`src/rtl/regf_pkg.sv`:
```
// Shared types for the integer register-file writeback path.
//   XLEN       - data width of one register
//   NREG       - number of architectural registers
//   reg_addr_t - register index
//   wb_entry_t - one pending register write {rd, data}
package regf_pkg;

   localparam int XLEN = 32;
   localparam int NREG = 32;

   typedef logic [4:0] reg_addr_t;

   typedef struct packed {
      reg_addr_t       rd;
      logic [XLEN-1:0] data;
   } wb_entry_t;

endpackage

```
`src/rtl/regf_writeback_wb_fifo.sv`:
```
// Small synchronous FIFO of wb_entry_t holding long-latency results until
// the register-file write slot is free.
//   clk, rst     - clock, synchronous active-high reset
//   push, wr_ent - enqueue request and entry (ignored when full)
//   pop          - dequeue request (ignored when empty)
//   head         - entry at the front of the queue
//   full, empty  - occupancy flags
//   count        - number of stored entries
module wb_fifo
   import regf_pkg::*;
#(
   parameter  int DEPTH = 2,
   localparam int AW    = $clog2(DEPTH),
   localparam int CW    = AW + 1
) (
   input  logic          clk,
   input  logic          rst,
   input  logic          push,
   input  wb_entry_t     wr_ent,
   input  logic          pop,
   output wb_entry_t     head,
   output logic          full,
   output logic          empty,
   output logic [CW-1:0] count
);

   wb_entry_t        mem [DEPTH];
   logic [AW-1:0]    wr_ptr;
   logic [AW-1:0]    rd_ptr;
   logic             do_push;
   logic             do_pop;

   assign full    = (count == CW'(DEPTH));
   assign empty   = (count == '0);
   assign do_push = push && !full;
   assign do_pop  = pop && !empty;
   assign head    = mem[rd_ptr];

   // DEPTH is a power of two, so the pointers wrap by plain overflow.
   always_ff @(posedge clk) begin
      if (rst) begin
         wr_ptr <= '0;
         rd_ptr <= '0;
         count  <= '0;
      end else begin
         if (do_push) wr_ptr <= wr_ptr + AW'(1);
         if (do_pop)  rd_ptr <= rd_ptr + AW'(1);
         count <= count + CW'(do_push) - CW'(do_pop);
      end
   end

   always_ff @(posedge clk) begin
      if (do_push) mem[wr_ptr] <= wr_ent;
   end

endmodule

```
`src/rtl/regf_writeback.sv`:
```
// Writeback stage driving the single write port of the integer register file.
// ALU results own the write slot; long-latency results are queued and drain
// in order whenever the ALU leaves the slot free. A pending-write scoreboard
// lets issue logic stall on RAW/WAW hazards.
//   clk, rst                      - clock, synchronous active-high reset
//   alu_valid/alu_rd/alu_data     - single-cycle ALU result (always accepted)
//   issue_valid/issue_rd          - long-latency op issued, marks rd pending
//   lu_valid/lu_ready/lu_rd/lu_data - long-latency result handshake
//   write_regf_en/addr_rd/rd_value - registered register-file write port
//   busy                          - pending-write bitmap
//   lq_count                      - result queue occupancy
//   err                           - sticky protocol-violation flag
module regf_writeback
   import regf_pkg::*;
#(
   parameter  int XLEN     = regf_pkg::XLEN,
   parameter  int NREG     = regf_pkg::NREG,
   parameter  int LQ_DEPTH = 2,
   localparam int CW       = $clog2(LQ_DEPTH) + 1
) (
   input  logic            clk,
   input  logic            rst,
   input  logic            alu_valid,
   input  reg_addr_t       alu_rd,
   input  logic [XLEN-1:0] alu_data,
   input  logic            issue_valid,
   input  reg_addr_t       issue_rd,
   input  logic            lu_valid,
   output logic            lu_ready,
   input  reg_addr_t       lu_rd,
   input  logic [XLEN-1:0] lu_data,
   output logic            write_regf_en,
   output reg_addr_t       addr_rd,
   output logic [XLEN-1:0] rd_value,
   output logic [NREG-1:0] busy,
   output logic [CW-1:0]   lq_count,
   output logic            err
);

   logic            alu_take;
   logic            lu_push;
   logic            lq_pop;
   logic            lq_full;
   logic            lq_empty;
   wb_entry_t       lq_head;
   wb_entry_t       lu_entry;

   logic            wen_nxt;
   reg_addr_t       addr_nxt;
   logic [XLEN-1:0] data_nxt;
   logic [NREG-1:0] busy_nxt;
   logic            err_nxt;

   // Writes to x0 are discarded, so such an ALU result leaves the slot free.
   assign alu_take = alu_valid && (alu_rd != '0);

   // Readiness looks only at current occupancy: a full queue refuses even
   // when it is draining this cycle, which keeps lu_ready off the pop path.
   assign lu_ready = !rst && !lq_full;
   assign lu_push  = lu_valid && lu_ready;
   assign lq_pop   = !alu_take && !lq_empty;
   assign lu_entry = '{rd: lu_rd, data: lu_data};

   wb_fifo #(
      .DEPTH (LQ_DEPTH)
   ) u_lq (
      .clk    (clk),
      .rst    (rst),
      .push   (lu_push),
      .wr_ent (lu_entry),
      .pop    (lq_pop),
      .head   (lq_head),
      .full   (lq_full),
      .empty  (lq_empty),
      .count  (lq_count)
   );

   always_comb begin
      wen_nxt  = 1'b0;
      addr_nxt = addr_rd;
      data_nxt = rd_value;
      busy_nxt = busy;
      err_nxt  = err;

      if (alu_take) begin
         wen_nxt  = 1'b1;
         addr_nxt = alu_rd;
         data_nxt = alu_data;
      end else if (lq_pop && (lq_head.rd != '0)) begin
         wen_nxt  = 1'b1;
         addr_nxt = lq_head.rd;
         data_nxt = lq_head.data;
         busy_nxt[lq_head.rd] = 1'b0;
      end

      // Set after clear so a same-cycle re-issue to the draining rd stays pending.
      if (issue_valid && (issue_rd != '0)) busy_nxt[issue_rd] = 1'b1;
      busy_nxt[0] = 1'b0;

      if ((issue_valid && (issue_rd != '0) && busy[issue_rd]) ||
          (alu_take && busy[alu_rd]) ||
          (lu_push && !busy[lu_rd]))
         err_nxt = 1'b1;
   end

   always_ff @(posedge clk) begin
      if (rst) begin
         write_regf_en <= 1'b0;
         addr_rd       <= '0;
         rd_value      <= '0;
         busy          <= '0;
         err           <= 1'b0;
      end else begin
         write_regf_en <= wen_nxt;
         addr_rd       <= addr_nxt;
         rd_value      <= data_nxt;
         busy          <= busy_nxt;
         err           <= err_nxt;
      end
   end

endmodule

```
`config.mk`:
```
export PLATFORM = asap7
export DESIGN_NAME = regf_writeback
export DESIGN_NICKNAME = d
export VERILOG_FILES = /design/src/rtl/regf_pkg.sv /design/src/rtl/regf_writeback_wb_fifo.sv /design/src/rtl/regf_writeback.sv
export SDC_FILE = /design/constraint.sdc
export NUM_CORES = 1
export LEC_CHECK = 0
export ABC_AREA = 1
export BUFFER_PORTS_ARGS = -buffer_cell BUFx2_ASAP7_75t_R
export CORE_MARGIN = 1.5
export CORE_UTILIZATION = 55
export CORNER = WC
export DETAILED_ROUTE_END_ITERATION = 16
export GPL_TIMING_DRIVEN = 1
export PLACE_DENSITY = 0.88
export SYNTH_ARGS = -nofsm -noshare
export SYNTH_HDL_FRONTEND = slang
export SYNTH_HIERARCHICAL = 1
export SYNTH_MINIMUM_KEEP_SIZE = 0
export SYNTH_SLANG_ARGS = --single-unit
export TNS_END_PERCENT = 50
```
`constraint.sdc`:
```
# times in ps, capacitances in fF
create_clock -name clk -period 785 [get_ports clk]
set_clock_uncertainty 10 [all_clocks]
set_input_delay 196.25 -clock clk [delete_from_list [all_inputs] [get_ports clk]]
set_output_delay 196.25 -clock clk [all_outputs]
set_load 5 [all_outputs]
```
==> metrics, run 1 <==
status completed; GRT M4 Usage 0.03697; switching power of the nets approximately 180 µW; clock root cell BUFx4; DP Cell Count 1,295; internal power roughly 410 µW; PostCTS Resize Cnt 0; Die H roughly 18 µm; non-filler cells, final 1,327; post-CTS setup buffers 0; post-synthesis cell area 125.3 µm²; Worst Tran Pin Value about 280 ps; worst-skew pair later-pin latency about 130 ps; Register Area between 40 and 50 µm²; Port Buffers around 160; distinct cell type count after synthesis 32; max cap viols 0; number of cells produced by synthesis roughly 1,100; R2R cell count 9; worst hold slack approximately 75 ps; Avg Inst Size Synth about 0.12 µm²; final WL between 2 and 3 mm; power per cell area roughly 4200 mW/mm²; DP Wirelength 2.050 mm; post-synthesis net count roughly 1,200; Final Max Slew Viols 0; vias in the first global route approximately 8,800; Worst Hold Class reg2reg; Max IR drop VDD ~1.9 mV; Slew Limit Headroom 0.1279; Final ANT Viol Nets 0; RePlAce Congestion ~0.6; Via density around 7; worst hold stages 1; Clock Pin Slew Worst Setup and Hold Paths around 25 ps; register area share after synthesis 0.3467; CP Capture Type primary output; Die ar. around 330 µm²; Worst Path Arrival between 300 and 400 ps; Pre-antenna DRT Iters 4; Seq pwr share 0.428; CTS tree built; First DRT Iteration DRCs between 200 and 250; Startpoint Class flip-flop; CTS Buffer Depth 2; CTS sink cnt roughly 150; total track usage 0.1038; Initial Util 0.5601; ant diodes 0; switching share of power 0.3063; DRC viols 0; Design Area, Final about 140 µm²; site row count 55; fin crit period 591.0 ps; register bit count reported by yosys 149; critical path class reg2out; Max Fclk between 1500 and 2000 MHz; via count between 9,000 and 10,000; wire length per cell approximately 2.1 µm; synth warn 33; Setup WS post-layout approximately 190 ps; async set-reset flop share out of synthesis 0; setup violators final 0; Final Util 0.6338; Top FF cell, synth DFFHQNx1; nets@finish ~1,300; Logic pwr share 0.271; Fin Setup TNS 0 ps; Crit Path Max Fanout 7; leak pwr 1745 nW; most frequent cells in the layout BUFx2 (164), AO21x1 (149), DFFHQNx1 (147); grt peak-use layer M2; Core Region approximately 220 µm²; unrepaired setup endpoints after global routing false; share of cells above drive strength 1 0.3073; Die Wd approximately 18 µm; Clock power frac 0.301; fin crit share 0.7529; Placed Instance Area 135.2 µm²; # IOs approximately 160; Power, Total around 600 µW; largest net degree at the start of global routing 73; M3 Usage GRT 0.2086; first-pass GRT wire length 4.392 mm; CTS Buf Count 17; Crit path required time 579 ps; filler cell count 1,140; H-tree depth 4; area delta synth->final 13.15%; area of the multi-input gates slightly below 70 µm²; grt ovf 0; pre-CTS setup slack 115.7 ps; Fin. Hold Viols 0; most common cell after layout, fill and taps aside BUFx2; M2 usage 0.2278; # hold bufs at CTS 0
[power groups by stage]
stage          logic (mW)  clock network (mW)  registers (mW)
3_5_place_dp        0.159                   0           0.260
6_report            0.161               0.178           0.254
5_1_grt             0.168               0.185           0.256
3_3_place_gp        0.158                   0           0.259
4_1_cts             0.160               0.178           0.254
2_1_floorplan       0.138                   0           0.256
[state kept, by name, indices dropped and copies added (netlist names), named ones only]
| signal | flops |
|---|---|
| rd_value | 32 |
| write_regf_en | 1 |
| u_lq/wr_ptr | 1 |
| u_lq/rd_ptr | 1 |
| busy | 31 |
| err | 1 |
| addr_rd | 5 |
| u_lq/mem | 74 |
| u_lq/count | 2 |
[synthesized netlist by cell type, types with 2 or more instances]
| cell type | n | area, µm² |
|---|---|---|
| NOR3x1 | 3 | 0.4811 |
| AND3x1 | 53 | 4.636 |
| BUFx2 | 45 | 3.281 |
| OAI21x1 | 35 | 4.082 |
| BUFx3 | 14 | 1.225 |
| NAND3x1 | 2 | 0.3208 |
| NAND2x1 | 94 | 8.223 |
| OR3x1 | 30 | 2.624 |
| AOI21x1 | 95 | 11.08 |
| AO21x1 | 149 | 13.03 |
| AOI211x1 | 3 | 0.5249 |
| INVx1 | 146 | 6.386 |
| NOR2x1 | 77 | 6.736 |
| BUFx6f | 3 | 0.4374 |
| AND2x2 | 71 | 6.211 |
| OAI22x1 | 3 | 0.4374 |
| OA21x2 | 91 | 9.287 |
| DFFHQNx1 | 149 | 43.45 |
| NOR2x2 | 2 | 0.2916 |
| BUFx12f | 4 | 1.050 |
[final cells by class]
| type | count | area share |
|---|---|---|
| clock buffer | 22 | 0.03136 |
| clock inverter | 10 | 0.01542 |
| inverter | 149 | 0.04699 |
| multi-input combinational | 715 | 0.4870 |
| sequential | 149 | 0.3067 |
| tap | 110 | 0.02262 |
| tie | 1 | 0.0003085 |
| timing repair buffer | 171 | 0.08956 |
[worst max-delay path, stage by stage (launching register included)]
cell,delay [ps]
DFFHQNx1,133
INVx8,33
NOR2x2,22
NOR2x1,24
BUFx2,45
[cell families after synthesis]
kind of cell	after synthesis	share of synthesized area
DFF	149	0.3467
AOI/OAI and AO/OA	380	0.3126
other	1	0.0003490
and+or+nand+nor	335	0.2384
buffers and inverters	216	0.1019
[worst paths after layout]
kind                            slack (ps)              end          start
worst max-delay path                   194         lu_ready  u_lq/count[0]
worst min-delay path                    75       addr_rd[2]     addr_rd[2]
worst max register to register         209  u_lq/mem[1][20]  u_lq/count[0]
worst min register to register          75       addr_rd[2]     addr_rd[2]
[routing by layer]
layer	part of all wire	wire length, µm	up-vias
M5	0.047	133	4
M1	-	-	3766
M4	0.13	357	125
M7	0	0	-
M3	0.48	1347	731
M6	0	0	2
M2	0.35	973	4920
Note: power is estimated with default switching activity, not from simulation.
==> run 2: changes to the inputs <==
ABC_AREA = 0   (was 1)
CORE_UTILIZATION = 52   (was 55)
clock period = 500 ps   (was 785 ps; I/O delays follow)
==> run 2 against run 1 <==
Effect of this change:
- synthesized cell count is 5.7% lower
- non-clock buffer count grew 48
- critical path depth rose by 4
- power rose by 54%
- worst setup slack got worse by 190 ps
- sequential power increased by 50%
- clock power is 66% higher
- clock-buffer cell count did not move
- via count fell by 1.1%
- register-to-register slack worse by 200 ps
- largest cell class unchanged
==> metrics, run 2 <==
status completed; CTS tree built; First DRT Iteration DRCs 270; Reg with most FFs u_lq/mem; Fin. Hold Viols 0; worst-skew pair later-pin latency 125 ps; area delta synth->final 13.29%; Slew Limit Headroom 0.2893; Clock Pin Slew Worst Setup and Hold Paths between 20 and 30 ps; Crit Path Max Fanout 36; via count about 9,400; leak pwr about 1800 nW; first-pass GRT wire length about 4.3 mm; setup violators final 0; max cap viols 0; area share of and/or/nand/nor cells after synthesis 0.2130; final WL 2.794 mm; most common cell after layout, fill and taps aside BUFx2; DP Wirelength 2.145 mm; synth cell count leaders DFFHQNx1 (149), INVx1 (134), NAND2x1 (129); CP Capture Type flip-flop; Die Wd approximately 18 µm; worst hold stages 2; vias in the first global route about 8,400; Fin Setup TNS 0 ps; adder-cell share of the synthesized area 0; most common cell in the netlist DFFHQNx1; Startpoint Class flip-flop; Avg Inst Size Synth roughly 0.12 µm²; Die ar. 340.8 µm²; total track usage 0.09605; area of the multi-input gates between 60 and 70 µm²; # IOs approximately 160; Worst Hold Class in2reg; critical path class reg2reg; H-tree depth 4; fin crit share 0.9910; fin crit period about 500 ps; Worst Path Arrival roughly 600 ps; register area share after synthesis 0.3495; Port Buffers 156; DRC viols 0; Register Area between 40 and 50 µm²; # hold bufs at CTS 0; number of flip-flops in the largest register 74; CTS Buf Count 17; number of cells produced by synthesis between 1,000 and 1,500; CTS sink cnt about 150; wire length per cell around 2.2 µm; main combinational cell family by area after synthesis compound AO/OA/AOI/OAI gates; distinct cell type count after synthesis 36; filler cell count about 1,100; synth warn 33; power per cell area 6489 mW/mm²; register bit count reported by yosys ~150; ant diodes 0; post-synthesis cell area between 100 and 150 µm²; share of cells above drive strength 1 0.4519; unrepaired setup endpoints after global routing true; Max Fclk between 2000 and 2500 MHz; top cells by area, synth DFFHQNx1 (35%), NAND2x1 (9.1%), OA21x2 (8.1%), OA211x2 (6.8%), INVx1 (4.7%); Top Registers u_lq/mem x74, rd_value x32, busy x31; Yosys top cell by area DFFHQNx1; Core Region around 230 µm²; Worst Tran Pin Value about 230 ps; Top FF cell, synth DFFHQNx1; RePlAce Congestion 0.6271; largest net degree at the start of global routing 47; grt ovf 0; Final ANT Viol Nets 0; Pre-antenna DRT Iters 5; Via density between 7 and 8; Final Util 0.6031; Final Max Slew Viols 0; CTS Buffer Depth 2; post-synthesis net count between 1,000 and 1,500; async set-reset flop share out of synthesis 0; Die H 18.46 µm; xor/xnor cell area share of the yosys netlist 0.001290; top cell type's share of synthesized area 0.3495; Initial Util 0.5324; R2R cell count 8; clock root cell BUFx4; Compound-Gate Fraction of Synth Area 0.2967; site row count between 50 and 60; nets@finish roughly 1,200; most frequent cells in the layout BUFx2 (189), DFFHQNx1 (148), INVx1 (133); Max IR drop VDD 3.263 mV; Crit path required time 604 ps
==> run 2: cell count changes after synthesis, sizes merged, moves of 11 or more <==
cell,delta
AND2,-22
OA211,+72
AO21,-69
NAND2,+34
NOR2,-27
AND3,-45
INV,-13
OAI21,-34
AO221,+32
AOI21,-61
BUF,+39
AND4,+11
==> run 2: what timing repair did <==
action | CTS | global route
gates resized for setup | 1 | 6
endpoints found under the setup margin | 23 | 44
setup buffers | 2 | 3
==> run 2: final cells by class <==
class / instances / area share
multi-input cells: 627 / 0.4526
clock inverters: 10 / 0.01563
well taps: 112 / 0.02319
inverters: 136 / 0.04286
flip-flops and latches: 149 / 0.3087
repair buffers: 219 / 0.1222
clock buffers: 22 / 0.03458
tie cells: 1 / 0.0003106
==> run 2: cells by family after synthesis <==
kind of cell / after synthesis
and+or+nand+nor: 296
buffers and inverters: 242
AOI/OAI and AO/OA: 330
DFF: 149
other: 1
xor gates and xnor gates: 1
==> run 2: final timing paths <==
check | to | slack (ps) | start
worst max-delay path | rd_value[26] | 4 | flip-flop
worst min-delay path | u_lq/mem[0][23] | 23 | lu_data[23]
worst max register to register | rd_value[26] | 4 | flip-flop
worst min register to register | u_lq/mem[1][32] | 88 | u_lq/mem[1][32]
==> run 2: per-layer routing <==
metal  wire length (µm)  share of wire  vias to the layer above  global-route usage
M1                    -              -                     3672                   -
M2                 1018           0.36                     4780              0.2266
M3                 1197           0.43                      827              0.1707
M4                  411           0.15                      153             0.03854
M5                  160          0.057                       10             0.03840
M6                    3         0.0011                        2                   0
M7                    3         0.0011                        -                   0
==> run 2: worst max-delay path, cell delays in order (launching register included) <==
cell	delay (ps)
DFFHQNx3	113
BUFx6f	40
OA21x2	41
NOR3x1	28
AOI221x1	40
BUFx6f	55
AND2x2	46
AO221x1	45
OA211x2	57
==> run 2: through the flow <==
step | cells | worst slack [ps] | hold slack, ps | instance area (µm²) | total power [mW]
after floorplan | 1019 | -32.85 | 84.49 | 125.3 | 0.5967
after CTS | 1273 | 1.341 | 21.53 | 140.5 | 0.9126
after global routing | 1276 | -11.13 | 16.73 | 140.8 | 0.9372
after global placement | 1239 | -28.38 | 86.38 | 133.1 | 0.6210
after detailed placement | 1239 | -27.15 | 87.00 | 133.1 | 0.6239
final | 1276 | 4.491 | 23.45 | 140.8 | 0.9140
==> run 2: power breakdown <==
group          internal [mW]  switching [mW]  leakage, nW
Sequential             0.351          0.0301          437
Combinational          0.127           0.109         1200
Clock                  0.174           0.122          122
Total                  0.651           0.261         1760
==> run 3: changes to the inputs <==
ABC_AREA = 1   (was 0)
PLACE_DENSITY = 0.87   (was 0.88)
==> run 3 against run 2 <==
Effect of this change:
- worst hold slack gained 1.7 ps
- clock power down 3%
- fmax rose by 1.4%
- final area rose by 4.4%
- global-route usage increased by 0.41 points
- critical path depth down 4
- critical endpoint is now lu_ready
- highest routed layer is now M5
==> metrics, run 3 (synthesis results as in run 1) <==
status completed; setup violators final 0; Worst Tran Pin Value between 200 and 300 ps; cell mode on critical path NOR2x2; Die ar. ~340 µm²; switching share of power 0.3097; CTS sink cnt 149; M2 usage 0.2258; filler cell count 1,170; M3 Usage GRT 0.2023; total track usage 0.1002; CTS tree built; Clock Pin Slew Worst Setup and Hold Paths about 27 ps; Final Util 0.6165; unrepaired setup endpoints after global routing false; internal power 651.6 µW; non-filler cells, final 1,374; worst-skew pair later-pin latency approximately 130 ps; power per cell area about 6400 mW/mm²; Final Max Slew Viols 0; clock root cell BUFx4; Startpoint Class flip-flop; leak pwr between 1500 and 2000 nW; Register Area approximately 43 µm²; Power, Total ~950 µW; Die Wd approximately 19 µm; First DRT Iteration DRCs about 190; Clock power frac 0.302; Reg with most FFs u_lq/mem; vias in the first global route 9,023; share of cells above drive strength 1 0.3365; Logic pwr share 0.280; WP buf/inv 2; Via density between 7 and 8; Fin. Hold Viols 0; Seq pwr share 0.419; pre-CTS setup slack -8.298 ps; fin crit share 0.9769; critical path's slowest cell DFFHQNx1; Port Buffers 156; site row count 57; ant diodes 0; switching power of the nets just under 300 µW; first-pass GRT wire length ~4.5 mm; nets@finish 1,331; grt peak-use layer M2; Max Fclk 2047 MHz; number of flip-flops in the largest register 74; H-tree depth 4; Die H about 19 µm; max cap viols 0; largest net degree at the start of global routing 55; RePlAce Congestion around 0.60; Core Region 238.5 µm²; DP Wirelength 2.150 mm; most common cell after layout, fill and taps aside BUFx2; CP Capture Type primary output; Pre-antenna DRT Iters 4; area delta synth->final 17.34%; CP delay by family, top flip-flops; Top Registers u_lq/mem x74, rd_value x32, busy x31; wire length per cell roughly 2.1 µm; # IOs between 150 and 200; Fin Setup TNS 0 ps; Crit path required time between 300 and 400 ps; area of the multi-input gates between 60 and 70 µm²; via count 9,757; CTS Buf Count 17; max incr delay on CP around 110 ps; DP Cell Count ~1,300; Final ANT Viol Nets 0; final WL around 2.9 mm; Worst Hold Class in2reg; GRT M4 Usage 0.03229; fin crit period between 400 and 500 ps; Slew Limit Headroom 0.2148; grt ovf 0; Crit Path Max Fanout 4; Setup WS post-layout ~12 ps; Max IR drop VDD 2.953 mV; Worst Path Arrival 353 ps; DRC viols 0; CTS Buffer Depth 2; Initial Util 0.5254; most frequent cells in the layout BUFx2 (192), AO21x1 (147), DFFHQNx1 (147); crit-path cells INVx8, NOR2x2, NOR2x2, BUFx2; critical path class reg2out
[run 3: worst paths after layout]
check,from,slack (ps),cells past startpoint,end
worst max-delay path,u_lq/count[0],12,4,lu_ready
worst min-delay path,lu_data[26],25,2,u_lq/mem[1][26]
worst min register to register,addr_rd[2],78,1,addr_rd[2]
worst max register to register,flip-flop,16,10,rd_value[31]
[run 3: through the flow]
stage | hold WS, ps | area (µm²)
5_1_grt | 18.40 | 147.0
4_1_cts | 23.20 | 146.2
3_5_place_dp | 75.41 | 138.7
2_1_floorplan | 65.57 | 126.0
3_3_place_gp | 74.94 | 138.7
6_report | 25.19 | 147.0
[run 3: final cells by class]
type                       instances  area share
clock buffer                      20     0.02935
clock inverter                    12     0.02152
inverter                         149     0.04561
multi-input combinational        715      0.4710
sequential                       149      0.2958
tap                              114     0.02261
tie                                1   0.0002975
timing repair buffer             214      0.1138
[run 3: per-layer routing]
layer | wire length (µm) | share of wire
M7 | 0 | 0
M6 | 0 | 0
M5 | 107 | 0.037
M4 | 356 | 0.12
M3 | 1398 | 0.48
M2 | 1025 | 0.35
[run 3: repair_timing]
action                                 4_1_cts  5_1_grt
setup endpoints to repair                    1       77
gates cloned                                 0        1
setup buffers                                1        5
hold buffers                                 0        0
pin swaps                                    0        1
resized for setup                            0       10
endpoints found under the hold margin        0        0
[run 3: worst register-to-register path: cells and delay by family, from the launching register on]
kind            cells  stage delay [ps]
simple gates        4              111
flops               1              124
buf+inv             2               72
compound gates      4              146
[run 3: power groups by stage]
stage               combinational [mW]  sequential, mW  clock, mW
floorplan                        0.218           0.401          0
global placement                 0.256           0.405          0
detailed placement               0.259           0.406          0
CTS                              0.261           0.396      0.287
global route                     0.277           0.399      0.297
finish                           0.265           0.396      0.286
